==> config.mk <==
export PLATFORM = ihp-sg13g2
export DESIGN_NAME = mem_arbiter_flat
export DESIGN_NICKNAME = d
export VERILOG_FILES = /design/src/rtl/mem_arbiter_if.sv /design/src/rtl/mem_arbiter.sv /design/src/flat_wrapper.sv
export SDC_FILE = /design/constraint.sdc
export NUM_CORES = 1
export LEC_CHECK = 0
export ABC_AREA = 1
export BUFFER_PORTS_ARGS = -buffer_cell sg13g2_buf_2
export CAP_MARGIN = 5
export CORE_AREA = 22 22 119 122
export DETAILED_ROUTE_END_ITERATION = 8
export DIE_AREA = 0 0 141 144
export MAX_ROUTING_LAYER = Metal4
export PLACE_DENSITY = 0.94
export SYNTH_ARGS = -nofsm -noshare
export SYNTH_HDL_FRONTEND = slang
export SYNTH_SLANG_ARGS = --single-unit
==> constraint.sdc <==
create_clock -name clk -period 2.6 [get_ports clk]
set_clock_uncertainty 0.15 [all_clocks]
set_input_delay 0.13 -clock clk [delete_from_list [all_inputs] [get_ports clk]]
set_output_delay 0.13 -clock clk [all_outputs]
set_load 0.01 [all_outputs]
==> src/rtl/mem_arbiter_if.sv <==
// Request/response bundle joining the fetch and data requesters, the arbiter and the memory port.
// slave = arbiter side, master = requesters plus memory side.
interface mem_arbiter_if #(
  parameter int ADDR_WIDTH = 16,
  parameter int DATA_WIDTH = 64
);
  localparam int MASK_WIDTH = DATA_WIDTH / 8;

  logic                  i_valid;
  logic                  i_ready;
  logic [ADDR_WIDTH-1:0] i_addr;
  logic                  i_rvalid;
  logic [DATA_WIDTH-1:0] i_rdata;

  logic                  d_valid;
  logic                  d_ready;
  logic                  d_wen;
  logic [ADDR_WIDTH-1:0] d_addr;
  logic [DATA_WIDTH-1:0] d_wdata;
  logic [MASK_WIDTH-1:0] d_wmask;
  logic                  d_rvalid;
  logic [DATA_WIDTH-1:0] d_rdata;

  logic                  mem_valid;
  logic                  mem_wen;
  logic [ADDR_WIDTH-1:0] mem_addr;
  logic [DATA_WIDTH-1:0] mem_wdata;
  logic [MASK_WIDTH-1:0] mem_wmask;
  logic                  mem_rvalid;
  logic [DATA_WIDTH-1:0] mem_rdata;

  modport slave (
    input  i_valid, i_addr,
    input  d_valid, d_wen, d_addr, d_wdata, d_wmask,
    input  mem_rvalid, mem_rdata,
    output i_ready, i_rvalid, i_rdata,
    output d_ready, d_rvalid, d_rdata,
    output mem_valid, mem_wen, mem_addr, mem_wdata, mem_wmask
  );

  modport master (
    output i_valid, i_addr,
    output d_valid, d_wen, d_addr, d_wdata, d_wmask,
    output mem_rvalid, mem_rdata,
    input  i_ready, i_rvalid, i_rdata,
    input  d_ready, d_rvalid, d_rdata,
    input  mem_valid, mem_wen, mem_addr, mem_wdata, mem_wmask
  );
endinterface

==> src/rtl/mem_arbiter.sv <==
// Fetch/data arbiter in front of a single-port memory with a fixed one-cycle response.
// Define MEM_ARBITER_ROUND_ROBIN_EN for round-robin on conflicts; default is fixed priority D over I.
module mem_arbiter #(
  parameter int ADDR_WIDTH = 16,
  parameter int DATA_WIDTH = 64
) (
  input logic          clk,
  input logic          rst,
  mem_arbiter_if.slave bus
);
  localparam int MASK_WIDTH = DATA_WIDTH / 8;

  typedef enum logic {
    IDLE = 1'b0,
    BUSY = 1'b1
  } state_t;

  typedef enum logic {
    OWN_I = 1'b0,
    OWN_D = 1'b1
  } owner_t;

  state_t r_state;
  owner_t r_owner;

  logic                  w_free;
  logic                  w_conflict;
  owner_t                w_winner;
  logic                  w_grant_i;
  logic                  w_grant_d;
  logic                  w_wen;
  logic [ADDR_WIDTH-1:0] w_addr;
  logic [DATA_WIDTH-1:0] w_wdata;
  logic [MASK_WIDTH-1:0] w_wmask;

`ifdef MEM_ARBITER_ROUND_ROBIN_EN
  owner_t r_rr_next;
`endif

  // The slot opens either when nothing is outstanding or as the outstanding response returns.
  assign w_free     = !rst && ((r_state == IDLE) || bus.mem_rvalid);
  assign w_conflict = bus.i_valid && bus.d_valid;

  always_comb begin
    w_winner = OWN_I;
    if (w_conflict) begin
`ifdef MEM_ARBITER_ROUND_ROBIN_EN
      w_winner = r_rr_next;
`else
      w_winner = OWN_D;
`endif
    end else if (bus.d_valid) begin
      w_winner = OWN_D;
    end
  end

  assign w_grant_d = w_free && bus.d_valid && (w_winner == OWN_D);
  assign w_grant_i = w_free && bus.i_valid && (w_winner == OWN_I);

  always_comb begin
    w_wen   = 1'b0;
    w_addr  = '0;
    w_wdata = '0;
    w_wmask = '0;
    if (w_grant_d) begin
      w_wen   = bus.d_wen;
      w_addr  = bus.d_addr;
      w_wdata = bus.d_wdata;
      w_wmask = bus.d_wmask;
    end else if (w_grant_i) begin
      w_addr  = bus.i_addr;
    end
  end

  assign bus.i_ready   = w_grant_i;
  assign bus.d_ready   = w_grant_d;
  assign bus.mem_valid = w_grant_i || w_grant_d;
  assign bus.mem_wen   = w_wen;
  assign bus.mem_addr  = w_addr;
  assign bus.mem_wdata = w_wdata;
  assign bus.mem_wmask = w_wmask;

  // Responses route by the recorded owner; a stray mem_rvalid while IDLE reaches nobody.
  assign bus.i_rvalid = bus.mem_rvalid && (r_state == BUSY) && (r_owner == OWN_I);
  assign bus.d_rvalid = bus.mem_rvalid && (r_state == BUSY) && (r_owner == OWN_D);
  assign bus.i_rdata  = bus.mem_rdata;
  assign bus.d_rdata  = bus.mem_rdata;

  always_ff @(posedge clk or posedge rst) begin
    if (rst) begin
      r_state <= IDLE;
      r_owner <= OWN_I;
    end else if (w_free) begin
      if (w_grant_i || w_grant_d) begin
        r_state <= BUSY;
        r_owner <= w_grant_d ? OWN_D : OWN_I;
      end else begin
        r_state <= IDLE;
      end
    end
  end

`ifdef MEM_ARBITER_ROUND_ROBIN_EN
  // Only a contested grant moves the pointer; the loser is favoured next time.
  always_ff @(posedge clk or posedge rst) begin
    if (rst) begin
      r_rr_next <= OWN_D;
    end else if (w_free && w_conflict) begin
      r_rr_next <= (w_winner == OWN_D) ? OWN_I : OWN_D;
    end
  end
`endif

endmodule

==> src/flat_wrapper.sv <==
// flat-port wrapper written by rule: the top's interface ports become plain ports
module mem_arbiter_flat 
#(
  parameter int ADDR_WIDTH = 16,
  parameter int DATA_WIDTH = 64
)
  (clk, rst, bus_i_valid, bus_i_addr, bus_d_valid, bus_d_wen, bus_d_addr, bus_d_wdata, bus_d_wmask, bus_mem_rvalid, bus_mem_rdata, bus_i_ready, bus_i_rvalid, bus_i_rdata, bus_d_ready, bus_d_rvalid, bus_d_rdata, bus_mem_valid, bus_mem_wen, bus_mem_addr, bus_mem_wdata, bus_mem_wmask);
  mem_arbiter_if #(.ADDR_WIDTH(ADDR_WIDTH), .DATA_WIDTH(DATA_WIDTH)) bus_i ();
  input logic clk;
  input logic rst;
  input wire logic [$bits(bus_i.i_valid)-1:0] bus_i_valid;
  input wire logic [$bits(bus_i.i_addr)-1:0] bus_i_addr;
  input wire logic [$bits(bus_i.d_valid)-1:0] bus_d_valid;
  input wire logic [$bits(bus_i.d_wen)-1:0] bus_d_wen;
  input wire logic [$bits(bus_i.d_addr)-1:0] bus_d_addr;
  input wire logic [$bits(bus_i.d_wdata)-1:0] bus_d_wdata;
  input wire logic [$bits(bus_i.d_wmask)-1:0] bus_d_wmask;
  input wire logic [$bits(bus_i.mem_rvalid)-1:0] bus_mem_rvalid;
  input wire logic [$bits(bus_i.mem_rdata)-1:0] bus_mem_rdata;
  output wire logic [$bits(bus_i.i_ready)-1:0] bus_i_ready;
  output wire logic [$bits(bus_i.i_rvalid)-1:0] bus_i_rvalid;
  output wire logic [$bits(bus_i.i_rdata)-1:0] bus_i_rdata;
  output wire logic [$bits(bus_i.d_ready)-1:0] bus_d_ready;
  output wire logic [$bits(bus_i.d_rvalid)-1:0] bus_d_rvalid;
  output wire logic [$bits(bus_i.d_rdata)-1:0] bus_d_rdata;
  output wire logic [$bits(bus_i.mem_valid)-1:0] bus_mem_valid;
  output wire logic [$bits(bus_i.mem_wen)-1:0] bus_mem_wen;
  output wire logic [$bits(bus_i.mem_addr)-1:0] bus_mem_addr;
  output wire logic [$bits(bus_i.mem_wdata)-1:0] bus_mem_wdata;
  output wire logic [$bits(bus_i.mem_wmask)-1:0] bus_mem_wmask;
  assign bus_i.i_valid = bus_i_valid;
  assign bus_i.i_addr = bus_i_addr;
  assign bus_i.d_valid = bus_d_valid;
  assign bus_i.d_wen = bus_d_wen;
  assign bus_i.d_addr = bus_d_addr;
  assign bus_i.d_wdata = bus_d_wdata;
  assign bus_i.d_wmask = bus_d_wmask;
  assign bus_i.mem_rvalid = bus_mem_rvalid;
  assign bus_i.mem_rdata = bus_mem_rdata;
  assign bus_i_ready = bus_i.i_ready;
  assign bus_i_rvalid = bus_i.i_rvalid;
  assign bus_i_rdata = bus_i.i_rdata;
  assign bus_d_ready = bus_i.d_ready;
  assign bus_d_rvalid = bus_i.d_rvalid;
  assign bus_d_rdata = bus_i.d_rdata;
  assign bus_mem_valid = bus_i.mem_valid;
  assign bus_mem_wen = bus_i.mem_wen;
  assign bus_mem_addr = bus_i.mem_addr;
  assign bus_mem_wdata = bus_i.mem_wdata;
  assign bus_mem_wmask = bus_i.mem_wmask;
  mem_arbiter #(.ADDR_WIDTH(ADDR_WIDTH), .DATA_WIDTH(DATA_WIDTH)) u_core (.clk(clk), .rst(rst), .bus(bus_i));
endmodule
; ---- After elaboration in Yosys (flattened, before gate mapping)
; Cells that the tools add are included.
[classes]
bitwise_logic = 3
n_mux = 9
n_reduce_logical = 13
[op_table]
columns = cell, n
row1 = 64-bit two-way mux, 1
row2 = 16-bit two-way mux, 2
row3 = 1-bit logical AND, 9
row4 = 8-bit two-way mux, 1
row5 = 1-bit two-way mux, 5
row6 = 1-bit NOT, 3
row7 = 1-bit logical OR, 2
row8 = 2-bit AND reduction, 1
row9 = 1-bit logical NOT, 1
[totals]
wordCells = 27
regBits = 2
out_inout_bits = 222

; ---- Longest topological paths before layout
; Gate-level depths: netlist (run 1).
[depth]
ltp_word = 7
mapped_depth = 7
mapped_depth_nobuf = 6

; ---- Least setup slack after synthesis (run 1)
; Ideal clock, no wire load.
[synth_path]
path_type = register -> output
startpoint = register u_core.r_state
endpoint = output port bus_mem_addr[10]
path_stages_with_launch = 6
t_required_ns = 2.320
n_path_buf = 2
t_arrival_ns = 0.639
path_slack_ns = 1.681
cell_sequence = dfrbpq_1 a21oi_2 buf_4 buf_4 nand4_1 nand2_1
[synth_between]
elab_chain_len = 7
elab_cells_between_ends = 9
[synth_rtl]
columns = item, line
row1 = "start, declared", mem_arbiter.sv:23  ; state_t r_state;
row2 = "start signal, assigned", mem_arbiter.sv:91  ; r_state <= IDLE;
row3 = "start signal, assigned", mem_arbiter.sv:95  ; r_state <= BUSY;
row4 = "start signal, assigned", mem_arbiter.sv:98  ; r_state <= IDLE;
row5 = 1-bit NOT (*), mem_arbiter.sv:41  ; assign w_free = !rst && ((r_state == IDLE) || bus.mem_rvalid);
row6 = 1-bit logical OR (*), mem_arbiter.sv:41
row7 = 1-bit logical AND (*), mem_arbiter.sv:41
row8 = 1-bit logical AND (2 in a row), mem_arbiter.sv:58  ; assign w_grant_i = w_free && bus.i_valid && (w_winner == OWN_I);
row9 = 16-bit two-way mux, mem_arbiter.sv:70  ; end else if (w_grant_i) begin
row10 = 16-bit two-way mux (*), mem_arbiter.sv:65  ; if (w_grant_d) begin
row11 = "end, declared", flat_wrapper.sv:28  ; output wire logic [$bits(bus_i.mem_addr)-1:0] bus_mem_addr;
; Every way passes the cells marked *; elsewhere a longest branch is shown, timed or not.

; ---- Worst setup path after layout (run 1)
[layout_path]
startpoint = register u_core.r_state
endpoint = output port bus_mem_wdata[25]
[layout_between]
elab_chain_len = 6
[layout_rtl]
columns = item, line
row1 = 1-bit NOT, mem_arbiter.sv:41
row2 = 1-bit logical OR, mem_arbiter.sv:41
row3 = 1-bit logical AND, mem_arbiter.sv:41
row4 = 1-bit logical AND (2 in a row), mem_arbiter.sv:57  ; assign w_grant_d = w_free && bus.d_valid && (w_winner == OWN_D);
row5 = 64-bit two-way mux, mem_arbiter.sv:65
row6 = "end, declared", flat_wrapper.sv:29  ; output wire logic [$bits(bus_i.mem_wdata)-1:0] bus_mem_wdata;
; Every way passes these cells.

==> results.toml, run 1 <==
[outcome]
outcome = "finished clean"

[cells_and_area]
instances_no_fill = 366
antenna-diode-count = 0
final_layout_size_suffix_gt1_frac = 0.5738
final_nets = 542
finalInstanceArea_um2 = 3335
fillers = 657
area_delta_synth_final_pct = 40.52

[timing]
slew-limit-headroom = 0.9308
hold_violations = 0
worst_pin_slew_ns = 0.1736
rsz0062_at_grt = "no"
setup_tns_ns = 0
fin_crit_sh = 0.6248
drv_fanout = 0
drv_slew = 0
period_needed_ns = 1.624
holdWs_ns = 0.07579
setup_viol = 0
max_freq_ghz = 0.6156

[synth]
synth_area_um2 = 2373
synth.largest_area_cell = "buf_1"
ys.flop_type = "dfrbpq_1"
syn_inst = 281
synth_most_common_cell = "buf_1"
netlist_top_cells_count = "buf_1, nor2b_1, nand2_1"
postSynthAreaPerCell_um2 = 8.446
yosys_register_bits = 2
synth_area_leaders = "buf_1, nor2b_1, nand2_1, nand4_1, dfrbpq_1"
ys_types = 15
synth_top_area_share = 0.3945
synth_warnings = 1
syn-num-nets = 455
ys_seq_area_frac = 0.04128

[power_and_ir_drop]
peakVddDrop_mv = 0.7747
p_total_uw = 310.8
leakage_nw = 407.8
powerDensity_nw_per_um2 = 93.20

[placement]
place.gp.congestion = 0.7924
place_inst = 363
hpwl_um = 11920
place_area_um2 = 3291
port-buffer-count = 203

[worst_setup_path]
cp_max_fo = 8
timing.rr.start = "u_core.r_state$_DFFE_PP0P_"
worst-endpoint-required_ns = 2.32
crit_arrival_ns = 1.34
cp-start-kind = "flip-flop"
worstSetupPathType = "reg2out"
startpoint = "u_core.r_state$_DFFE_PP0P_"
r2r_end = "u_core.r_state$_DFFE_PP0P_"
worst_r2r_path_depth = 3
crit_path_end = "bus_mem_wdata[25]"
r2r_slack_ns = 1.69
endpoint_kind = "primary output"

[route]
wl_per_cell_um = 35.63
drc = 0
routed-via-count = 1927
detail-route-antenna-nets = 0
drtIter0Drc = 101
wirelength_um = 13040
drt_first_pass_iters = 4
routed_via_density = 5.265

[global_routing]
grtUsageTotal = 0.1131
grt_max_degree = 9
grt_pass1_vias = 1999
gr-total-overflow = 0
antenna_found_initial = 0
grt_pass1_wl_um = 17510

[floorplanning]
start_util = 0.2503
die_height_um = 144
core.rowCount = 26
nWellTaps = 0
die_w_um = 141
core_area_um2 = 9482
dieArea_um2 = 20300
pin_count = 396

[flow_run]
cap_violations = 0

[clock_network]
clk_pin_slew_ns = 0.02
cts-root-buf = "buf_4"
hold_buffers = 0
cts_tree = "built"
cts_setup_buffers = 0
htree_num_levels = 1
numCtsBuffers = 3
clockBufferDepth = 2
cts.sinks = 2
insertion_delay_ns = 0.15
cts_resized = 0

[hold_path]
hold_class = "in2async"
worst min-delay path by stage:
stage and end:
6_report u_core.r_state$_DFFE_PP0P_, 5_1_grt u_core.r_state$_DFFE_PP0P_, 4_1_cts u_core.r_owner$_DFFE_PP0P_, 3_5_place_dp bus_i_rdata[58], 3_3_place_gp bus_i_rdata[58], 2_1_floorplan u_core.r_owner$_DFFE_PP0P_
where the power goes:
| group | internal [mW] | total [mW] | switching, mW |
|---|---|---|---|
| combinational | 0.113 | 0.206 | 0.0937 |
| sequential | 0.0477 | 0.0507 | 0.00297 |
| clock | 0.0417 | 0.0537 | 0.0117 |
layout make-up:
cell class	count	area, µm²	area share
Clock buffer	3	43.55	0.01306
Inverter	6	36.29	0.01088
Timing Repair Buffer	224	1994	0.5979
Sequential cell	2	97.98	0.02938
Multi-Input combinational cell	131	1163	0.3487
routing by layer:
layer,routed length [µm],GRT usage,vias up
Metal1,-,-,905
Metal2,6055,0.1749,968
Metal3,6722,0.1495,54
Metal4,265,0.004714,0
Metal5,0,-,-
sequential cells by signal (all words and copies together), names as in the netlist:
| signal | flops |
|---|---|
| u_core.r_owner | 1 |
| u_core.r_state | 1 |
worst max-delay path, cell delays in order, from the launching register on:
cell      delay (ns)
dfrbpq_1        0.20
a21oi_2         0.15
nand2_2         0.17
buf_1           0.17
buf_1           0.16
buf_1           0.16
nor2b_1         0.09
buf_2           0.10
cell families (layout without fill, tap and decap cells):
| kind of cell | after synthesis | count (layout) | share of synthesized area |
|---|---|---|---|
| buffers and inverters | 148 | 233 | 0.4687 |
| and+or+nand+nor | 128 | 128 | 0.4763 |
| AOI/OAI and AO/OA | 3 | 3 | 0.01376 |
| DFF | 2 | 2 | 0.04128 |
per-stage QoR:
stage            util  setup WS (ns)
3_5_place_dp   0.3471          1.120
5_1_grt        0.3517         0.8506
2_1_floorplan       -          1.681
3_3_place_gp   0.3471          1.190
4_1_cts        0.3517         0.9701
6_report       0.3517         0.9756
cells in the final DEF (no fill, tap or decap), drive strengths merged:
cell	n
nand2	36
and3	1
o21ai	2
dfrbpq	2
buf	227
nand4	16
nor3	1
nor2b	73
nor2	1
a21oi	1
inv	6
Power figures use the tool's default switching activity.
==> run 2: changes to the inputs <==
--- a/config.mk
+++ b/config.mk
@@ -8,11 +8,11 @@
 export ABC_AREA = 1
 export BUFFER_PORTS_ARGS = -buffer_cell sg13g2_buf_2
 export CAP_MARGIN = 5
-export CORE_AREA = 22 22 119 122
+export CORE_AREA = 22 22 127 130
 export DETAILED_ROUTE_END_ITERATION = 8
-export DIE_AREA = 0 0 141 144
+export DIE_AREA = 0 0 149 152
 export MAX_ROUTING_LAYER = Metal4
-export PLACE_DENSITY = 0.94
+export PLACE_DENSITY = 0.86
 export SYNTH_ARGS = -nofsm -noshare
 export SYNTH_HDL_FRONTEND = slang
 export SYNTH_SLANG_ARGS = --single-unit
==> constraint.sdc (replaced) <==
create_clock -name clk -period 1.3 [get_ports clk]
set_clock_uncertainty 0.15 [all_clocks]
set_input_delay 0.065 -clock clk [delete_from_list [all_inputs] [get_ports clk]]
set_output_delay 0.065 -clock clk [all_outputs]
set_load 0.01 [all_outputs]
==> run 2 against run 1 <==
  * Worst hold slack lost 0.075 ns
  * Wire length grew 34%
  * Highest routed layer unchanged
  * Global-route usage grew 2.1 points
  * Combinational power grew to 3.1 times the previous value
==> results.toml, run 2 (same netlist as run 1, synthesis figures left out) <==
[flow_run]
cap_violations = 0

[floorplanning]
dieArea_um2 = 22650
pin_count = 396
die_w_um = 149
core.rowCount = 28
core_area_um2 = 11080
start_util = 0.2143
nWellTaps = 0
die_height_um = 152

[power_and_ir_drop]
leakage_nw = 455.5
peakVddDrop_mv = 1.889
powerDensity_nw_per_um2 = 189.0

[cells_and_area]
final_common_cell = "buf_2"
final_layout_size_suffix_gt1_frac = 0.5092
antenna-diode-count = 0
area_delta_synth_final_pct = 88.53
final_cell_mix = "buf_2, nor2b_1, dlygate4sd3_1"
fin_util = 0.4040
reg_top3 = "u_core.r_owner: 1 flops, u_core.r_state: 1 flops"
final_nets = 612
finalInstanceArea_um2 = 4474

[worst_setup_path]
timing.rr.start = "u_core.r_state$_DFFE_PP0P_"
r2r_end = "u_core.r_owner$_DFFE_PP0P_"
crit_family = "buffers and inverters"
worst-endpoint-required_ns = 1.09
endpoint_kind = "primary output"
r2r_slack_ns = 0.33
crit_path_end = "bus_mem_wdata[43]"
cp_max_fo = 7
cp_slowest_stage_delay_ns = 0.19
startpoint = "u_core.r_state$_DFFE_PP0P_"
path_buf_inv = 4
cp-start-kind = "flip-flop"
worst_r2r_path_depth = 6
worst_path_max_delay_cell = "dfrbpq_1"
worstPathCellList = "a21oi_2 -> nand2_2 -> buf_4 -> buf_8 -> buf_1 -> nor2b_1 -> buf_2"
crit_arrival_ns = 1.03
worstSetupPathType = "reg2out"
worst-path-stages = 7

[timing]
hold_violations = 0
max_freq_ghz = 0.8020
drv_slew = 0
rsz0062_at_grt = "yes"
setup_viol = 0
slew-limit-headroom = 0.9253
fin_crit_sh = 0.9591
worst_pin_slew_ns = 0.1873
period_needed_ns = 1.247
drv_fanout = 0

[placement]
hpwl_um = 11850
place.gp.congestion = 0.7965
port-buffer-count = 203
place_area_um2 = 3308

[clock_network]
cts-root-buf = "buf_4"
clk_pin_slew_ns = 0.02
insertion_delay_ns = 0.15
htree_num_levels = 1
numCtsBuffers = 3
cts_tree = "built"
cts.sinks = 2
clockBufferDepth = 2

[hold_path]
hold_class = "in2async"

[route]
wl_per_cell_um = 40.23
detail-route-antenna-nets = 0
drc = 0
drtIter0Drc = 127
wirelength_um = 17540
routed_via_density = 5.154
routed-via-count = 2247
drt_first_pass_iters = 4

[global_routing]
grt_pass1_vias = 2303
antenna_found_initial = 0
gr-total-overflow = 0
grt_pass1_wl_um = 22610
grtUsageTotal = 0.1340
grt_max_degree = 9

[outcome]
outcome = "finished clean"
[run 2: cell count changes in the layout (fill, tap and decap cells not counted)]
cell | previous run | this run
buf_1 | 21 | 15
buf_2 | 203 | 212
buf_4 | 3 | 5
buf_8 | 0 | 1
dlygate4sd3_1 | 0 | 64
inv_2 | 2 | 1
inv_4 | 0 | 1
[run 2: power by group]
| group | internal (mW) | switching (mW) | total (mW) |
|---|---|---|---|
| clock network | 0.0834 | 0.0224 | 0.106 |
| logic | 0.344 | 0.295 | 0.639 |
| registers | 0.0954 | 0.00488 | 0.100 |
| total | 0.523 | 0.322 | 0.846 |
[run 2: per-stage QoR]
| step | hold WS, ns | instances | setup slack, ns | power (mW) | setup TNS, ns |
|---|---|---|---|---|---|
| after floorplan | 0.01763 | 281 | 0.4455 | 0.4049 | 0 |
| after CTS | 0.001132 | 432 | 0.005359 | 0.8282 | 0 |
| after global placement | -0.01995 | 365 | 0.2006 | 0.5065 | 0 |
| final | 0.0006238 | 436 | 0.05316 | 0.8458 | 0 |
| after detailed placement | -0.01995 | 365 | 0.1440 | 0.5156 | 0 |
| after global routing | 0.002715 | 436 | -0.003355 | 0.8944 | -0.003692 |
[run 2: how the worst min path moves through the flow]
stage	to	slack [ns]	from	depth (start not counted)
after floorplan	bus_i_ready	0.02	bus_d_valid	1
after global placement	bus_d_rdata[17]	-0.02	bus_mem_rdata[17]	0
after detailed placement	bus_d_rdata[17]	-0.02	bus_mem_rdata[17]	0
after CTS	u_core.r_owner$_DFFE_PP0P_	0.001	rst	2
after global routing	u_core.r_owner$_DFFE_PP0P_	0.003	rst	2
final	u_core.r_owner$_DFFE_PP0P_	0.0006	rst	2
[run 2: layout make-up]
class                           instances  area [µm²]
Timing Repair Buffer                  294        3130
Multi-Input combinational cell        131        1163
Fill cell                             742        6601
Inverter                                6       39.92
Sequential cell                         2       97.98
Clock buffer                            3       43.55
[run 2: worst reg2reg max path: cells and delay by family, from the launching register on]
family | cells | stage delay [ns]
buffers and inverters | 2 | 0.25
AND/OR/NAND/NOR | 3 | 0.18
flip-flops | 1 | 0.19
AO/OA/AOI/OAI | 1 | 0.09
[run 2: metal layers]
layer | part of all wire | GRT usage | wire length, µm | up-vias
Metal1 | - | - | - | 1046
Metal2 | 0.55 | 0.2489 | 9707 | 1146
Metal3 | 0.42 | 0.1486 | 7418 | 55
Metal4 | 0.024 | 0.0004005 | 413 | 0
Metal5 | 0 | - | 0 | -
[run 2: what timing repair did]
item	4_1_cts	5_1_grt
hold endpoints to repair	128	0
setup buffers	0	4
gates resized for setup	1	12
setup endpoints to repair	1	64
pin swaps	0	1
hold buffers	64	0
==> run 3: changes to the inputs <==
--- a/config.mk
+++ b/config.mk
@@ -8,9 +8,9 @@
 export ABC_AREA = 1
 export BUFFER_PORTS_ARGS = -buffer_cell sg13g2_buf_2
 export CAP_MARGIN = 5
-export CORE_AREA = 22 22 127 130
+export CORE_AREA = 18 18 123 126
 export DETAILED_ROUTE_END_ITERATION = 8
-export DIE_AREA = 0 0 149 152
+export DIE_AREA = 0 0 141 144
 export MAX_ROUTING_LAYER = Metal4
 export PLACE_DENSITY = 0.86
 export SYNTH_ARGS = -nofsm -noshare
==> run 3 against run 2 <==
  * Combinational power shrank 2%
  * Wire length shrank 7.5%
  * Sequential power is essentially flat
  * Largest power group unchanged
  * Sequential share of layout area is essentially flat
  * Worst setup slack gained 0.017 ns
==> results.toml, run 3 (same netlist as run 1, synthesis figures left out) <==
[hold_path]
hold_class = "in2reg"

[worst_setup_path]
crit_top_cell = "buf_2"
worst_path_max_delay_cell = "dfrbpq_1"
worstPathCellList = "a21oi_2 -> nand2_2 -> buf_2 -> buf_1 -> nor2b_1 -> buf_2"
worstSetupPathType = "reg2out"
path_buf_inv = 3
cp-start-kind = "flip-flop"
cp_slowest_stage_delay_ns = 0.19
worst-endpoint-required_ns = 1.09
crit_family = "buffers and inverters"
cp_max_fo = 8
crit_arrival_ns = 1.01
endpoint_kind = "primary output"

[global_routing]
grt_max_degree = 9
grt_pass1_wl_um = 21740
antenna_found_initial = 0
grt_pass1_vias = 2420
grtUsageTotal = 0.1379
gr-total-overflow = 0

[timing]
holdWs_ns = 0.03254
max_freq_ghz = 0.8131
drv_fanout = 0
worst_pin_slew_ns = 0.1933
rsz0062_at_grt = "yes"
setup_viol = 0
hold_violations = 0
period_needed_ns = 1.230
slew-limit-headroom = 0.9229
fin_crit_sh = 0.9460
drv_slew = 0

[placement]
place_inst = 364
port-buffer-count = 203
place_area_um2 = 3306
place.gp.congestion = 0.7476
hpwl_um = 11430

[floorplanning]
core.rowCount = 28
pin_count = 396
core_area_um2 = 11080
nWellTaps = 0
die_height_um = 144
dieArea_um2 = 20300
start_util = 0.2143
die_w_um = 141

[power_and_ir_drop]
leakage_nw = 455.6
peakVddDrop_mv = 3.550
powerDensity_nw_per_um2 = 188.8

[cells_and_area]
final_layout_size_suffix_gt1_frac = 0.5069
reg_top3 = "u_core.r_owner: 1 flops, u_core.r_state: 1 flops"
area_delta_synth_final_pct = 86.47
final_cell_mix = "buf_2, nor2b_1, dlygate4sd3_1"
ff_latch_area_um2 = 97.98
final_nets = 608
fillers = 754
final_common_cell = "buf_2"
antenna-diode-count = 0
instances_no_fill = 432
multi_input_area_um2 = 1163
finalInstanceArea_um2 = 4425

[clock_network]
cts_tree = "built"
clk_pin_slew_ns = 0.02
clockBufferDepth = 2
cts.sinks = 2
numCtsBuffers = 3
cts-root-buf = "buf_4"
insertion_delay_ns = 0.15
cts_setup_buffers = 0
htree_num_levels = 1

[route]
detail-route-antenna-nets = 0
routed_via_density = 5.116
routed-via-count = 2210
drc = 0
drtIter0Drc = 86
drt_first_pass_iters = 4
wirelength_um = 16220
wl_per_cell_um = 37.56

[flow_run]
cap_violations = 0

[outcome]
outcome = "finished clean"
[run 3: cell type report]
type | count | area share
Timing Repair Buffer | 290 | 0.6970
Sequential cell | 2 | 0.02214
Inverter | 6 | 0.008200
Multi-Input combinational cell | 131 | 0.2628
Clock buffer | 3 | 0.009840
[run 3: routing by layer]
metal	wire [µm]	vias to the layer above	track usage
Metal1	-	1037	-
Metal2	8344	1116	0.2362
Metal3	7518	57	0.1654
Metal5	0	-	-
Metal4	361	0	0.004680
[run 3: what timing repair did]
item                                    CTS  global route
hold buffers                             65             0
resized for setup                         0             8
endpoints found under the setup margin    0            67
endpoints found under the hold margin   130             0
[run 3: path summary, 6_finish.rpt]
kind                                            startpoint                          to  slack [ns]  cells after the start
min in group asynchronous                              rst  u_core.r_owner$_DFFE_PP0P_        0.38                      3
worst max-delay path            u_core.r_state$_DFFE_PP0P_            bus_mem_wdata[2]        0.07                      6
max in group asynchronous                              rst  u_core.r_state$_DFFE_PP0P_        0.60                      3
worst min register to register  u_core.r_owner$_DFFE_PP0P_  u_core.r_owner$_DFFE_PP0P_        0.16                      2
worst max register to register  u_core.r_state$_DFFE_PP0P_  u_core.r_owner$_DFFE_PP0P_        0.35                      5
worst min-delay path                           bus_d_valid  u_core.r_state$_DFFE_PP0P_        0.03                      3
[run 3: tightest hold or removal path, delay by kind of cell]
family	cells	cell delay, ns
buffers and inverters	1	0.08
AO/OA/AOI/OAI	2	0.12
[run 3: metrics by stage]
stage	setup TNS (ns)	util	power [mW]	setup slack, ns
6_report	0	0.3996	0.8354	0.07015
4_1_cts	0	0.3983	0.8275	0.007250
5_1_grt	-0.2077	0.3996	0.8829	-0.03388
3_5_place_dp	0	0.2985	0.5150	0.1747
2_1_floorplan	0	-	0.4049	0.4455
3_3_place_gp	0	0.2985	0.5067	0.2340
[run 3: power breakdown]
group          internal [mW]  switching, mW
Combinational          0.337          0.289
Clock                 0.0834         0.0244
Sequential            0.0954        0.00537
Total                  0.516          0.319
